$ cat src/rtl/uart_pkg.sv
// Shared UART receive types and constants.
// UART_RX_PARITY_EN adds a PARITY state and an even-parity helper.
package uart_pkg;

  localparam int   DATA_BITS  = 8;
  localparam logic IDLE_LEVEL = 1'b1;

  typedef enum logic [2:0] {
    IDLE,
    START,
    DATA,
`ifdef UART_RX_PARITY_EN
    PARITY,
`endif
    STOP,
    WAIT_HIGH
  } state_t;

`ifdef UART_RX_PARITY_EN
  function automatic logic even_par(
    input logic [DATA_BITS-1:0] d
  );
    return ^d;
  endfunction
`endif

endpackage

$ cat src/rtl/sync2.sv
// Two-flop synchronizer for one asynchronous bit.
// RST_VAL sets the level both flops hold in reset.
module sync2 #(
  parameter logic RST_VAL = 1'b1
) (
  input  logic clk,
  input  logic n_rst,
  input  logic d,
  output logic q
);

  logic meta;

  // shift the raw input through two flops
  always_ff @(posedge clk or negedge n_rst) begin
    if (!n_rst) begin
      meta <= RST_VAL;
      q    <= RST_VAL;
    end else begin
      meta <= d;
      q    <= meta;
    end
  end

endmodule

$ cat src/rtl/uart_rx.sv
// UART receiver, 8 data bits, LSB first, one stop bit.
// Define UART_RX_PARITY_EN for an even-parity bit after the data.
module uart_rx
  import uart_pkg::*;
#(
  parameter int CLK_DIV = 16
) (
  input  logic                 clk,
  input  logic                 n_rst,
  input  logic                 rx,
  output logic [DATA_BITS-1:0] rx_byte,
  output logic                 received,
  output logic                 is_receiving,
  output logic                 recv_error
);

  localparam logic [15:0] HALF = 16'(CLK_DIV / 2 - 1);
  localparam logic [15:0] FULL = 16'(CLK_DIV - 1);
  localparam int          IW   = $clog2(DATA_BITS);
  localparam logic [IW-1:0] LAST = IW'(DATA_BITS - 1);

  logic                 rxs;
  logic                 rxs_q;
  logic [1:0]           settle;
  logic                 fall;
  logic                 tick;
  state_t               state;
  logic [15:0]          cnt;
  logic [IW-1:0]        idx;
  logic [DATA_BITS-1:0] shreg;

  sync2 #(
    .RST_VAL (IDLE_LEVEL)
  ) u_sync (
    .clk   (clk),
    .n_rst (n_rst),
    .d     (rx),
    .q     (rxs)
  );

  assign fall = rxs_q & ~rxs;
  assign tick = (cnt == 16'd0);

  // edge history; the reset level of the synchronizer
  // is not a real high, so wait until rxs carries rx
  always_ff @(posedge clk or negedge n_rst) begin
    if (!n_rst) begin
      settle <= 2'b00;
      rxs_q  <= 1'b0;
    end else begin
      settle <= {settle[0], 1'b1};
      rxs_q  <= rxs & settle[1];
    end
  end

  // frame FSM with registered outputs
  always_ff @(posedge clk or negedge n_rst) begin
    if (!n_rst) begin
      state        <= IDLE;
      cnt          <= 16'd0;
      idx          <= '0;
      shreg        <= '0;
      rx_byte      <= '0;
      received     <= 1'b0;
      recv_error   <= 1'b0;
      is_receiving <= 1'b0;
    end else begin
      received   <= 1'b0;
      recv_error <= 1'b0;
      unique case (state)
        IDLE: begin
          if (fall) begin
            state        <= START;
            cnt          <= HALF;
            is_receiving <= 1'b1;
          end
        end
        START: begin
          if (!tick) begin
            cnt <= cnt - 16'd1;
          end else if (!rxs) begin
            state <= DATA;
            cnt   <= FULL;
            idx   <= '0;
          end else begin
            state        <= IDLE;
            is_receiving <= 1'b0;
          end
        end
        DATA: begin
          if (!tick) begin
            cnt <= cnt - 16'd1;
          end else begin
            shreg <= {rxs, shreg[DATA_BITS-1:1]};
            cnt   <= FULL;
            idx   <= idx + 1'b1;
            if (idx == LAST) begin
`ifdef UART_RX_PARITY_EN
              state <= PARITY;
`else
              state <= STOP;
`endif
            end
          end
        end
`ifdef UART_RX_PARITY_EN
        PARITY: begin
          if (!tick) begin
            cnt <= cnt - 16'd1;
          end else if (rxs != even_par(shreg)) begin
            recv_error <= 1'b1;
            state      <= WAIT_HIGH;
            cnt        <= 16'd0;
          end else begin
            state <= STOP;
            cnt   <= FULL;
          end
        end
`endif
        STOP: begin
          if (!tick) begin
            cnt <= cnt - 16'd1;
          end else if (rxs) begin
            rx_byte      <= shreg;
            received     <= 1'b1;
            state        <= IDLE;
            is_receiving <= 1'b0;
          end else begin
            recv_error <= 1'b1;
            state      <= WAIT_HIGH;
          end
        end
        WAIT_HIGH: begin
          if (rxs) begin
            state        <= IDLE;
            is_receiving <= 1'b0;
          end
        end
        default: begin
          state        <= IDLE;
          is_receiving <= 1'b0;
        end
      endcase
    end
  end

endmodule

$ cat config.mk
export PLATFORM = ihp-sg13g2
export DESIGN_NAME = uart_rx
export DESIGN_NICKNAME = d
export VERILOG_FILES = /design/src/rtl/uart_pkg.sv /design/src/rtl/sync2.sv /design/src/rtl/uart_rx.sv
export SDC_FILE = /design/constraint.sdc
export NUM_CORES = 1
export LEC_CHECK = 0
export ABC_AREA = 1
export BUFFER_PORTS_ARGS = -buffer_cell sg13g2_buf_2
export CAP_MARGIN = 0
export CORE_AREA = 20 20 107 110
export DETAILED_ROUTE_END_ITERATION = 10
export DIE_AREA = 0 0 127 130
export HOLD_SLACK_MARGIN = 0.06
export PLACE_DENSITY = 0.82
export SETUP_SLACK_MARGIN = 0.1
export SLEW_MARGIN = 20
export SYNTH_ARGS = -nofsm -noshare
export SYNTH_HDL_FRONTEND = slang
export SYNTH_HIERARCHICAL = 1
export SYNTH_SLANG_ARGS = --single-unit
$ cat constraint.sdc
create_clock -name clk -period 2.05 [get_ports clk]
set_input_delay 0.1025 -clock clk [delete_from_list [all_inputs] [get_ports clk]]
set_output_delay 0.1025 -clock clk [all_outputs]
set_load 0.1 [all_outputs]
# Word level (Yosys, flattened, before mapping)

Cells that the tools add are included.

Latch bits: 0
Memory bits (read-only): 0
RAM bits: 0
Memories kept: 0
Bits in registers: 46

Add/subtract/negate cells: 2
Shift-type cells: 0
Div/mod/pow operators: 0
Muxes and demuxes: 29
Reductions and logical operators: 11
Order comparisons: 0
Bitwise gates (word level): 4
Eq/ne operators: 15
Multipliers: 0

Operators with widths:

| kind                    | number |
|---|---|
| $mux W16                | 5 |
| $pmux W16 S4            | 1 |
| $mux W3                 | 10 |
| $logic_not A16 Y1       | 1 |
| $sub A16 B1 Y16 const B | 1 |
| $pmux W3 S5             | 1 |
| $ne A2 B2 Y1 const B    | 7 |
| $mux W1                 | 9 |
| $reduce_and A4 Y1       | 2 |
| $eq A3 B2 Y1 const B    | 2 |
| $eq A3 B3 Y1 const B    | 2 |
| $pmux W3 S2             | 1 |
| $reduce_and A3 Y1       | 2 |
| $reduce_and A6 Y1       | 1 |
| $ne A2 B1 Y1 const B    | 2 |
| $pmux W1 S4             | 1 |
| $reduce_bool A4 Y1      | 1 |
| $add A3 B1 Y3 const B   | 1 |
| $eq A3 B1 Y1 const B    | 1 |
| $logic_not A3 Y1        | 1 |
| $ne A3 B3 Y1 const B    | 1 |
| $and A1 B1 Y1           | 2 |
| $mux W2                 | 1 |
| $not A1 Y1              | 2 |
| other kinds (3)         | 3 |

# Logic depth before layout (Yosys ltp)

Gate-level depths: netlist (run 1).

Depth in word-level cells: 4
Gate-level depth with buffers: 13
Depth with buffers taken out: 13

# Hierarchy

Netlist (run 1), hierarchy kept.

By module, submodules not included:

| module  | sequential area each (µm²) | cells an instance | times used | area an instance (µm²) |
|---|---|---|---|---|
| uart_rx | 2155.5                     | 237               | 1          | 3730.4 |
| sync2   | 98.0                       | 4                 | 1          | 112.5 |

# Least setup slack after synthesis (run 1)

OpenSTA, ideal clock, no wires.

Path kind: reg2reg
Start: register cnt[0]
End: register rx_byte[7]
Arrival: 1713 ps
Period minus slack after synthesis: 1836 ps
Stages on the path, launching flop included: 14
Path slack: 214 ps
Cells stage by stage: dfrbpq_1 -> nor2_2 -> nand3_1 -> nor3_2 -> nand3_1 -> nor3_2 -> nand3_1 -> nor3_2 -> nand3_1 -> nor2_2 -> nand2_2 -> buf_8 -> nand2_1 -> o21ai_1

Word-level cells in the longest chain between the ends: 2

Ends and longest elaborated chain:

| item                        | RTL line       | source |
|---|---|---|
| start: declaration          | uart_rx.sv:28  | `logic [15:0] cnt;` |
| start signal: assignment    | uart_rx.sv:80  | `cnt <= cnt - 16'd1;` |
| start signal: assignment    | uart_rx.sv:92  | `cnt <= cnt - 16'd1;` |
| start signal: assignment    | uart_rx.sv:122 | `cnt <= cnt - 16'd1;` |
| $logic_not A16 Y1           | uart_rx.sv:42  | `assign tick = (cnt == 16'd0);` |
| $reduce_and A3 Y1 (no line) | --             |  |
| end signal: assignment      | uart_rx.sv:124 | `rx_byte <= shreg;` |
| end: declaration            | uart_rx.sv:11  | `output logic [DATA_BITS-1:0] rx_byte,` |

Every way passes these cells.
A chain may end at the register's enable or synchronous reset.

# Final worst setup path (run 1)

Start: register cnt[0]
End: register shreg[5]

Word-level cells in the longest chain between the ends: 2

Ends and longest elaborated chain:

| item                        | RTL line      | source |
|---|---|---|
| $logic_not A16 Y1           | uart_rx.sv:42 |  |
| $reduce_and A2 Y1 (no line) | --            |  |
| end signal: assignment      | uart_rx.sv:94 | `shreg <= {rxs, shreg[DATA_BITS-1:1]};` |
| end: declaration            | uart_rx.sv:30 | `logic [DATA_BITS-1:0] shreg;` |

Every way passes these cells.

==> flow_summary.yaml, run 1 <==
sta:
  drv_fanout: 0
  hold_violations: 0
  rsz0062_at_grt: "false"
  min_period_ns: 1.84
  worstMarginPinSlew_ns: 0.344
  finalCritPeriodShare_pct: 89.7
  fin_skew_ns: 0.00621
  setup_viol: 0
  fin_tns_setup_ns: 0
  relSlewSlack_pct: 86.3
  max_freq_mhz: 544
  drv_slew: 0
yosys:
  ys_ff_latch: 46
  synth_compound_area_share_pct: 13.3
  netlist_instances: 241
  synth_comb_area_leader: "simple AND/OR/NAND/NOR gates"
  ys_seq_area_share_pct: 58.6
  synthSimpleGateAreaFrac_pct: 19.1
  synth_nets: 244
  netlist_area_um2: 3840
  ys_types: 22
  synth_area_per_cell_um2: 15.9
  synth-xor-area-share_pct: 1.13
  synthMuxAreaShare_pct: 0
  synth_warnings: 4
worst_setup_path:
  startpoint_type: "register"
  critPathRequiredTime_ns: 2.15
  critPathMaxFanout: 5
  cp_data_arrival_time_ns: 1.93
  critical_path_class: "register to register"
  endpoint_kind: "register"
floorplan:
  io_pins: 14
  nWellTaps: 0
  fp-row-count: 23
  core_area_um2: 7510
  die_w_um: 127
  start_util_pct: 51.2
  die_area_um2: 16500
  die_h_um: 130
global_route:
  antenna_found_initial: 0
  grtUsageTotal_pct: 4.45
  grt_start_max_net_pins: 9
  grt_pass1_wl_um: 8400
  grt_pass1_vias: 1570
  grt_overflow_total: 0
layout:
  fin_cells: 289
  finalNetCount: 292
  final_util_pct: 57.5
  antennaDiodeCount: 0
  final_common_cell: "nand2_1"
  area_growth_pct: 12.4
  final_cell_mix: "nand2_1, dfrbpq_1, o21ai_1"
  design_area_um2: 4320
  drive_gt1_share_pct: 17.0
route:
  drc: 0
  post_drt_wl_per_cell_um: 18.4
  via_per_inst: 5.65
  drtIter0Drc: 42
  vias: 1634
  wirelength_um: 5330
  ant_nets: 0
  drtPass1Iterations: 4
placed_design:
  port_buffers: 13
  gp_routability_congestion: 0.464
  hpwl_um: 3870
  placedCellCount: 265
  dpl_cell_area_um2: 4020
clocking:
  clkLatencyLatePin_ns: 0.22
  cts.sinks: 46
  cts_buffers: 9
  tritoncts: "built"
  cts_max_path_buffers: 2
  h-tree-depth: 3
  clockRootBuffer: "buf_4"
  path_clk_slew_ns: 0.04
power_and_ir_drop:
  power_mw: 2.31
  peakVddDrop_mv: 4.91
  intPower_mw: 1.75
  clkPwrFrac_pct: 14.9
  p_seq_share_pct: 63.9
  p_sw_share_pct: 24.1
  leakage_nw: 219
  p_sw_mw: 0.557
  powerDensity_nw_per_um2: 535
  combinationalPowerShare_pct: 21.1
flow_run:
  cap_violations: 0
min_path:
  hold_class: "input port to asynchronous set/reset pin"
run_status:
  outcome: "complete, no violations"
## layer usage
| layer | wire length [um] | vias up | track usage [%] |
|---|---|---|---|
| Metal4 | 105 | 0 | 0 |
| Metal1 | - | 897 | - |
| Metal3 | 2130 | 25 | 6.68 |
| Metal2 | 3100 | 712 | 11.7 |
| Metal5 | 0 | - | 0 |
## timing repair
item	4_1_cts	5_1_grt
resized for setup	0	10
pin swaps	4	4
setup endpoints to repair	20	41
endpoints found under the hold margin	1	0
hold buffers	1	0
setup buffers	5	7
## power by group through the flow
stage / clock [mW] / combinational (mW) / sequential [mW]
CTS: 0.354 / 0.461 / 1.47
floorplan: 0 / 0.345 / 1.50
finish: 0.345 / 0.488 / 1.48
detailed placement: 0 / 0.454 / 1.49
global route: 0.384 / 0.550 / 1.49
global placement: 0 / 0.438 / 1.48
## area by class of cell
type | count | area [um2]
clock buffer | 9 | 131
clock inverter | 2 | 10.9
fill | 415 | 3190
inverter | 42 | 232
multi-input combinational | 148 | 1300
sequential | 46 | 2260
tie | 1 | 7.26
timing repair buffer | 41 | 379
## path summary, 6_finish.rpt
kind,startpoint,slack (ns),depth (start not counted),to
setup / recovery,cnt[0]$_DFFE_PN0P_,0.21,14,shreg[5]$_DFFE_PN0P_
hold / removal,n_rst,0.1,1,rx_byte[2]$_DFFE_PN0P_
setup reg to reg,cnt[0]$_DFFE_PN0P_,0.21,14,shreg[5]$_DFFE_PN0P_
hold reg to reg,settle[0]$_DFF_PN0_,0.20,0,settle[1]$_DFF_PN0_
max in group asynchronous,n_rst,1.42,3,shreg[6]$_DFFE_PN0P_
min in group clk,settle[0]$_DFF_PN0_,0.20,0,settle[1]$_DFF_PN0_
## cells by family after synthesis
kind of cell	count (synthesis)
other cells	1
flops	46
simple gates	89
xor+xnor	3
compound gates	56
buf+inv	46
## critical path, stage by stage (launching register included)
cell	delay (ns)
dfrbpq_2	0.20
nor2_2	0.08
nand3_1	0.12
nor3_2	0.15
nand3_1	0.16
nor3_2	0.11
nand3_1	0.10
buf_4	0.10
nor2_2	0.08
nand2_2	0.08
nor3_2	0.12
buf_2	0.11
nand2_2	0.09
buf_2	0.12
o21ai_1	0.08
## Yosys cell counts, drive strengths merged
library cell	count	area share, %
o21ai	44	10
inv	42	6.0
buf	4	1.7
nor4	1	0.28
nor2b	1	0.33
nor3	6	2.2
xnor2	3	1.1
nand3	8	1.9
nand2b	2	0.47
nor2	20	4.1
and2	1	0.24
dfrbpq	46	59
nand2	50	9.6
a21oi	11	2.6
a22oi	1	0.28
tiehi	1	0.19
## state kept, by name, indices dropped and copies added (netlist names)
| name | flops |
|---|---|
| state | 3 |
| u_sync/q | 1 |
| is_receiving | 1 |
| rx_byte | 8 |
| idx | 3 |
| cnt | 16 |
| settle | 2 |
| received | 1 |
| recv_error | 1 |
| u_sync/meta | 1 |
| rxs_q | 1 |
| shreg | 8 |
## metrics by stage
step / hold WS (ns) / worst slack, ns
6_report: 0.0999 / 0.212
5_1_grt: 0.0885 / 0.0573
4_1_cts: 0.0958 / 0.101
3_5_place_dp: 0.187 / 0.0655
3_3_place_gp: 0.186 / 0.159
2_1_floorplan: 0.150 / 0.214
No activity file was read; power rests on OpenSTA's default activity.
==> run 2: changes to the inputs <==
--- a/config.mk
+++ b/config.mk
@@ -8,9 +8,9 @@
 export ABC_AREA = 1
 export BUFFER_PORTS_ARGS = -buffer_cell sg13g2_buf_2
 export CAP_MARGIN = 0
-export CORE_AREA = 20 20 107 110
+export CORE_AREA = 20 20 117 101
 export DETAILED_ROUTE_END_ITERATION = 10
-export DIE_AREA = 0 0 127 130
+export DIE_AREA = 0 0 137 121
 export HOLD_SLACK_MARGIN = 0.06
 export PLACE_DENSITY = 0.82
 export SETUP_SLACK_MARGIN = 0.1
==> run 2 against run 1 <==
  * Maximum frequency fell by 5.5%
  * Register-to-register slack got worse by 0.11 ns
  * Die area up 0.41%
  * Power increased by 1.7%
  * Worst hold slack gained 0.0018 ns
  * Combinational power increased by 7.6%
  * Non-clock buffer count rose by 13
  * Critical endpoint is now cnt[11]$_DFFE_PN0P_
  * Largest power group unchanged
==> flow_summary.yaml, run 2 (synthesized netlist as in run 1, its figures left out) <==
run_status:
  outcome: "complete, no violations"
power_and_ir_drop:
  combinationalPowerShare_pct: 22.3
  clkPwrFrac_pct: 14.8
  p_sw_mw: 0.576
  peakVddDrop_mv: 5.17
  p_sw_share_pct: 24.5
  p_seq_share_pct: 62.8
  powerDensity_nw_per_um2: 536
  intPower_mw: 1.77
  leakage_nw: 206
worst_setup_path:
  critPathRequiredTime_ns: 2.15
  endpoint_kind: "register"
  critPathMaxFanout: 4
  startpoint_type: "register"
  critical_path_class: "register to register"
  cp_data_arrival_time_ns: 2.04
sta:
  setup_viol: 0
  finalCritPeriodShare_pct: 94.9
  drv_slew: 0
  fin_skew_ns: 0.00478
  rsz0062_at_grt: "true"
  relSlewSlack_pct: 86.9
  max_freq_mhz: 514
  holdWs_ns: 0.102
  min_period_ns: 1.94
  drv_fanout: 0
  worstMarginPinSlew_ns: 0.328
  fin_tns_setup_ns: 0
  hold_violations: 0
clocking:
  cts_max_path_buffers: 2
  clockRootBuffer: "buf_4"
  cts.sinks: 46
  cts_buffers: 9
  path_clk_slew_ns: 0.04
  clkLatencyLatePin_ns: 0.23
  h-tree-depth: 3
  tritoncts: "built"
floorplan:
  io_pins: 14
  nWellTaps: 0
  fp-row-count: 20
  die_h_um: 121
  start_util_pct: 52.7
  die_w_um: 137
  core_area_um2: 7290
  die_area_um2: 16600
layout:
  fin_cells: 302
  top_register: "cnt"
  reg_top3: "cnt: 16 flops, rx_byte: 8 flops, shreg: 8 flops"
  largest_reg_flops: 16
  drive_gt1_share_pct: 15.2
  final_common_cell: "nand2_1"
  finalNetCount: 305
  final_util_pct: 60.1
  antennaDiodeCount: 0
  area_growth_pct: 14.0
  design_area_um2: 4380
  final_cell_mix: "nand2_1, o21ai_1, dfrbpq_1"
flow_run:
  cap_violations: 0
global_route:
  grt_pass1_vias: 1595
  grt_pass1_wl_um: 8990
  antenna_found_initial: 0
  grtUsageTotal_pct: 4.93
  grt_start_max_net_pins: 9
  grt_overflow_total: 0
placed_design:
  hpwl_um: 3980
  placedCellCount: 267
  dpl_cell_area_um2: 4020
  port_buffers: 13
  gp_routability_congestion: 0.483
route:
  ant_nets: 0
  via_per_inst: 5.44
  drt-metal2-wl_um: 3040
  wirelength_um: 5590
  dr_wl_metal4_um: 60
  drtPass1Iterations: 4
  drtIter0Drc: 65
  post_drt_wl_per_cell_um: 18.5
  vias: 1643
  drc: 0
  dr_wl_metal3_um: 2490
min_path:
  hold_class: "input port to asynchronous set/reset pin"
run 2: power by group through the flow:
stage | combinational, mW | sequential [mW] | clock, mW
after floorplan | 0.345 | 1.50 | 0
after global placement | 0.441 | 1.48 | 0
after detailed placement | 0.459 | 1.49 | 0
after CTS | 0.483 | 1.47 | 0.361
after global routing | 0.594 | 1.49 | 0.397
final | 0.525 | 1.48 | 0.348
run 2: critical path, cell delays in order (launching register included):
cell and delay, ns:
dfrbpq_2 0.20, nor2_2 0.08, nand3_1 0.15, nor3_2 0.12, nand3_1 0.14, nor3_2 0.13
nand3_1 0.10, buf_4 0.10, buf_1 0.07, buf_1 0.06, buf_1 0.07, buf_1 0.07
buf_1 0.07, buf_1 0.06, buf_1 0.07, buf_1 0.07, buf_1 0.06, buf_1 0.07
inv_2 0.03, o21ai_1 0.06, o21ai_1 0.04
run 2: through the flow:
step	setup WS, ns	total power, mW
floorplan	0.214	1.84
global placement	0.187	1.92
detailed placement	-0.0434	1.95
CTS	0.146	2.31
global route	-0.0377	2.48
finish	0.105	2.35
run 2: final timing paths:
kind                                        from                    end  slack [ns]  cells after the start
max                           cnt[1]$_DFFE_PN0P_    cnt[11]$_DFFE_PN0P_        0.11                     20
min                                        n_rst  u_sync/meta$_DFF_PN1_        0.10                      1
max reg2reg                   cnt[1]$_DFFE_PN0P_    cnt[11]$_DFFE_PN0P_        0.11                     20
min reg2reg                u_sync/meta$_DFF_PN1_     u_sync/q$_DFF_PN1_        0.20                      0
max in group asynchronous                  n_rst     cnt[2]$_DFFE_PN0P_        1.43                      3
min in group clk           u_sync/meta$_DFF_PN1_     u_sync/q$_DFF_PN1_        0.20                      0
run 2: area by class of cell:
| cell class | count | area (um2) |
|---|---|---|
| Timing Repair Buffer | 54 | 448 |
| Inverter | 42 | 234 |
| Fill cell | 371 | 2910 |
| Clock buffer | 9 | 131 |
| Tie cell | 1 | 7.26 |
| Multi-Input combinational cell | 148 | 1290 |
| Sequential cell | 46 | 2260 |
| Clock inverter | 2 | 10.9 |
run 2: layer usage:
layer	vias to the layer above	GRT usage (%)	share of wire [%]
Metal2	708	12.1	54
Metal4	0	0	1.1
Metal1	920	-	-
Metal5	-	0	0
Metal3	15	8.15	44
run 2: what timing repair did:
item,CTS,global route
hold buffers,1,0
endpoints found under the setup margin,33,37
pin swaps,3,6
gates resized for setup,2,7
endpoints found under the hold margin,1,0
setup buffers,15,8
==> run 3: changes to the inputs <==
--- a/config.mk
+++ b/config.mk
@@ -12,7 +12,7 @@
 export DETAILED_ROUTE_END_ITERATION = 10
 export DIE_AREA = 0 0 137 121
 export HOLD_SLACK_MARGIN = 0.06
-export PLACE_DENSITY = 0.82
+export PLACE_DENSITY = 0.79
 export SETUP_SLACK_MARGIN = 0.1
 export SLEW_MARGIN = 20
 export SYNTH_ARGS = -nofsm -noshare
==> run 3 against run 2 <==
  * Maximum frequency increased by 2.3%
  * Critical path type unchanged
  * First-iteration DRC count increased by 4.6%
  * Largest cell class unchanged
  * Utilization about the same
  * Sequential power about the same
  * Setup slack improved by 0.044 ns
  * Register-to-register slack improved by 0.04 ns
  * Die area unchanged
==> flow_summary.yaml, run 3 (synthesized netlist as in run 1, its figures left out) <==
sta:
  setup_viol: 0
  hold_violations: 0
  min_period_ns: 1.90
  max_freq_mhz: 526
  fin_skew_ns: 0.00962
  drv_fanout: 0
  drv_slew: 0
  worstMarginPinSlew_ns: 0.370
  relSlewSlack_pct: 85.2
  rsz0062_at_grt: "true"
  finalCritPeriodShare_pct: 92.7
clocking:
  h-tree-depth: 3
  cts_max_path_buffers: 2
  clockRootBuffer: "buf_4"
  cts_buffers: 9
  clkLatencyLatePin_ns: 0.23
  tritoncts: "built"
  path_clk_slew_ns: 0.05
  cts.sinks: 46
layout:
  final_cell_mix: "nand2_1, o21ai_1, dfrbpq_1"
  finalNetCount: 301
  fin_cells: 298
  largest_reg_flops: 16
  top_register: "cnt"
  antennaDiodeCount: 0
  final_common_cell: "nand2_1"
  reg_top3: "cnt: 16 flops, rx_byte: 8 flops, shreg: 8 flops"
  drive_gt1_share_pct: 16.8
  area_growth_pct: 13.9
route:
  drtPass1Iterations: 4
  via_per_inst: 5.57
  wirelength_um: 5650
  vias: 1660
  ant_nets: 0
  drc: 0
  drtIter0Drc: 68
  post_drt_wl_per_cell_um: 18.9
worst_setup_path:
  startpoint_type: "register"
  critPathRequiredTime_ns: 2.16
  endpoint_kind: "register"
  r2r_start: "cnt[0]$_DFFE_PN0P_"
  crit_family: "simple AND/OR/NAND/NOR gates"
  worst-path-buf-inv: 3
  crit_path_start: "cnt[0]$_DFFE_PN0P_"
  cp_cell_sequence: "nor2_2 -> nand3_1 -> nor3_2 -> nand3_1 -> nor3_2 -> nand3_1 -> buf_4 -> nor3_2 -> nand3_1 -> buf_2 -> nor2b_2 -> buf_1 -> a22oi_1"
  max_stage_delay_ns: 0.21
  crit_slowest_cell: "dfrbpq_2"
  critPathMaxFanout: 6
  cp_data_arrival_time_ns: 2.01
  critical_path_class: "register to register"
  worst_path_most_repeated_cell: "nand3_1"
power_and_ir_drop:
  clkPwrFrac_pct: 15.0
  leakage_nw: 201
  powerDensity_nw_per_um2: 535
  p_sw_mw: 0.572
  power_mw: 2.34
  p_sw_share_pct: 24.4
  peakVddDrop_mv: 4.17
  intPower_mw: 1.77
  p_seq_share_pct: 62.9
  combinationalPowerShare_pct: 22.1
flow_run:
  cap_violations: 0
min_path:
  hold_class: "register to register"
  holdCritStartpoint: "settle[0]$_DFF_PN0_"
run_status:
  outcome: "complete, no violations"
global_route:
  grt_pass1_vias: 1666
  antenna_found_initial: 0
  grt_start_max_net_pins: 9
  grt_overflow_total: 0
  grt_pass1_wl_um: 9240
  grtUsageTotal_pct: 4.95
placed_design:
  port_buffers: 13
  placedCellCount: 267
  gp_routability_congestion: 0.479
  hpwl_um: 4050
floorplan:
  start_util_pct: 52.7
  die_h_um: 121
  fp-row-count: 20
  io_pins: 14
  die_w_um: 137
  nWellTaps: 0
  die_area_um2: 16600
  core_area_um2: 7290
-- run 3: changes by cell type in the layout (fill, tap and decap cells not counted), sizes merged --
| cell | delta |
|---|---|
| buf | -4 |
-- run 3: repair_timing --
item                                   CTS  global route
endpoints found under the hold margin    1             0
gates resized for setup                  3            14
hold buffers                             1             0
setup buffers                            2            17
setup endpoints to repair               33            41
pin swaps                                3            13
-- run 3: per-layer routing --
layer	global-route usage [%]	up-vias	wire length [um]	part of all wire, %
Metal2	12.1	718	2990	53
Metal1	-	916	-	-
Metal3	8.23	26	2560	45
Metal4	0	0	106	1.9
Metal5	0	-	0	0
-- run 3: stage by stage --
step                hold WS (ns)  utilization (%)  cell area, um2  TNS [ns]  setup slack [ns]
finish                     0.193             60.0            4380         0             0.150
global route               0.197             60.0            4380   -0.0318           -0.0137
global placement           0.186             55.1            4020         0             0.150
CTS                        0.195             57.7            4210         0             0.101
floorplan                  0.150                -            3840         0             0.214
detailed placement         0.184             55.1            4020         0           0.00611
-- run 3: cell type report --
class                           count  area, um2
Inverter                           42        232
Fill cell                         392       2920
Clock buffer                        9        131
Tie cell                            1       7.26
Clock inverter                      2       10.9
Timing Repair Buffer               50        435
Multi-Input combinational cell    148       1300
Sequential cell                    46       2260
-- run 3: path summary, 6_finish.rpt --
path                            depth (start not counted)              endpoint  slack (ns)
worst max-delay path                                   13    idx[2]$_DFFE_PN0P_        0.15
worst min-delay path                                    0   settle[1]$_DFF_PN0_        0.19
worst max register to register                         13    idx[2]$_DFFE_PN0P_        0.15
worst min register to register                          0   settle[1]$_DFF_PN0_        0.19
max in group asynchronous                               3    cnt[9]$_DFFE_PN0P_        1.48
min in group asynchronous                               2  shreg[6]$_DFFE_PN0P_        0.24
-- run 3: worst reg2reg max path: stages (launching register included) --
cell	delay [ns]
dfrbpq_2	0.21
nor2_2	0.08
nand3_1	0.13
nor3_2	0.15
nand3_1	0.17
nor3_2	0.13
nand3_1	0.09
buf_4	0.10
nor3_2	0.12
nand3_1	0.16
buf_2	0.15
nor2b_2	0.12
buf_1	0.10
a22oi_1	0.06
-- run 3: power by group through the flow --
stage | combinational (mW) | clock, mW | sequential, mW
after global placement | 0.446 | 0 | 1.48
final | 0.518 | 0.352 | 1.47
after floorplan | 0.345 | 0 | 1.50
after CTS | 0.474 | 0.366 | 1.47
after global routing | 0.587 | 0.395 | 1.48
after detailed placement | 0.458 | 0 | 1.48
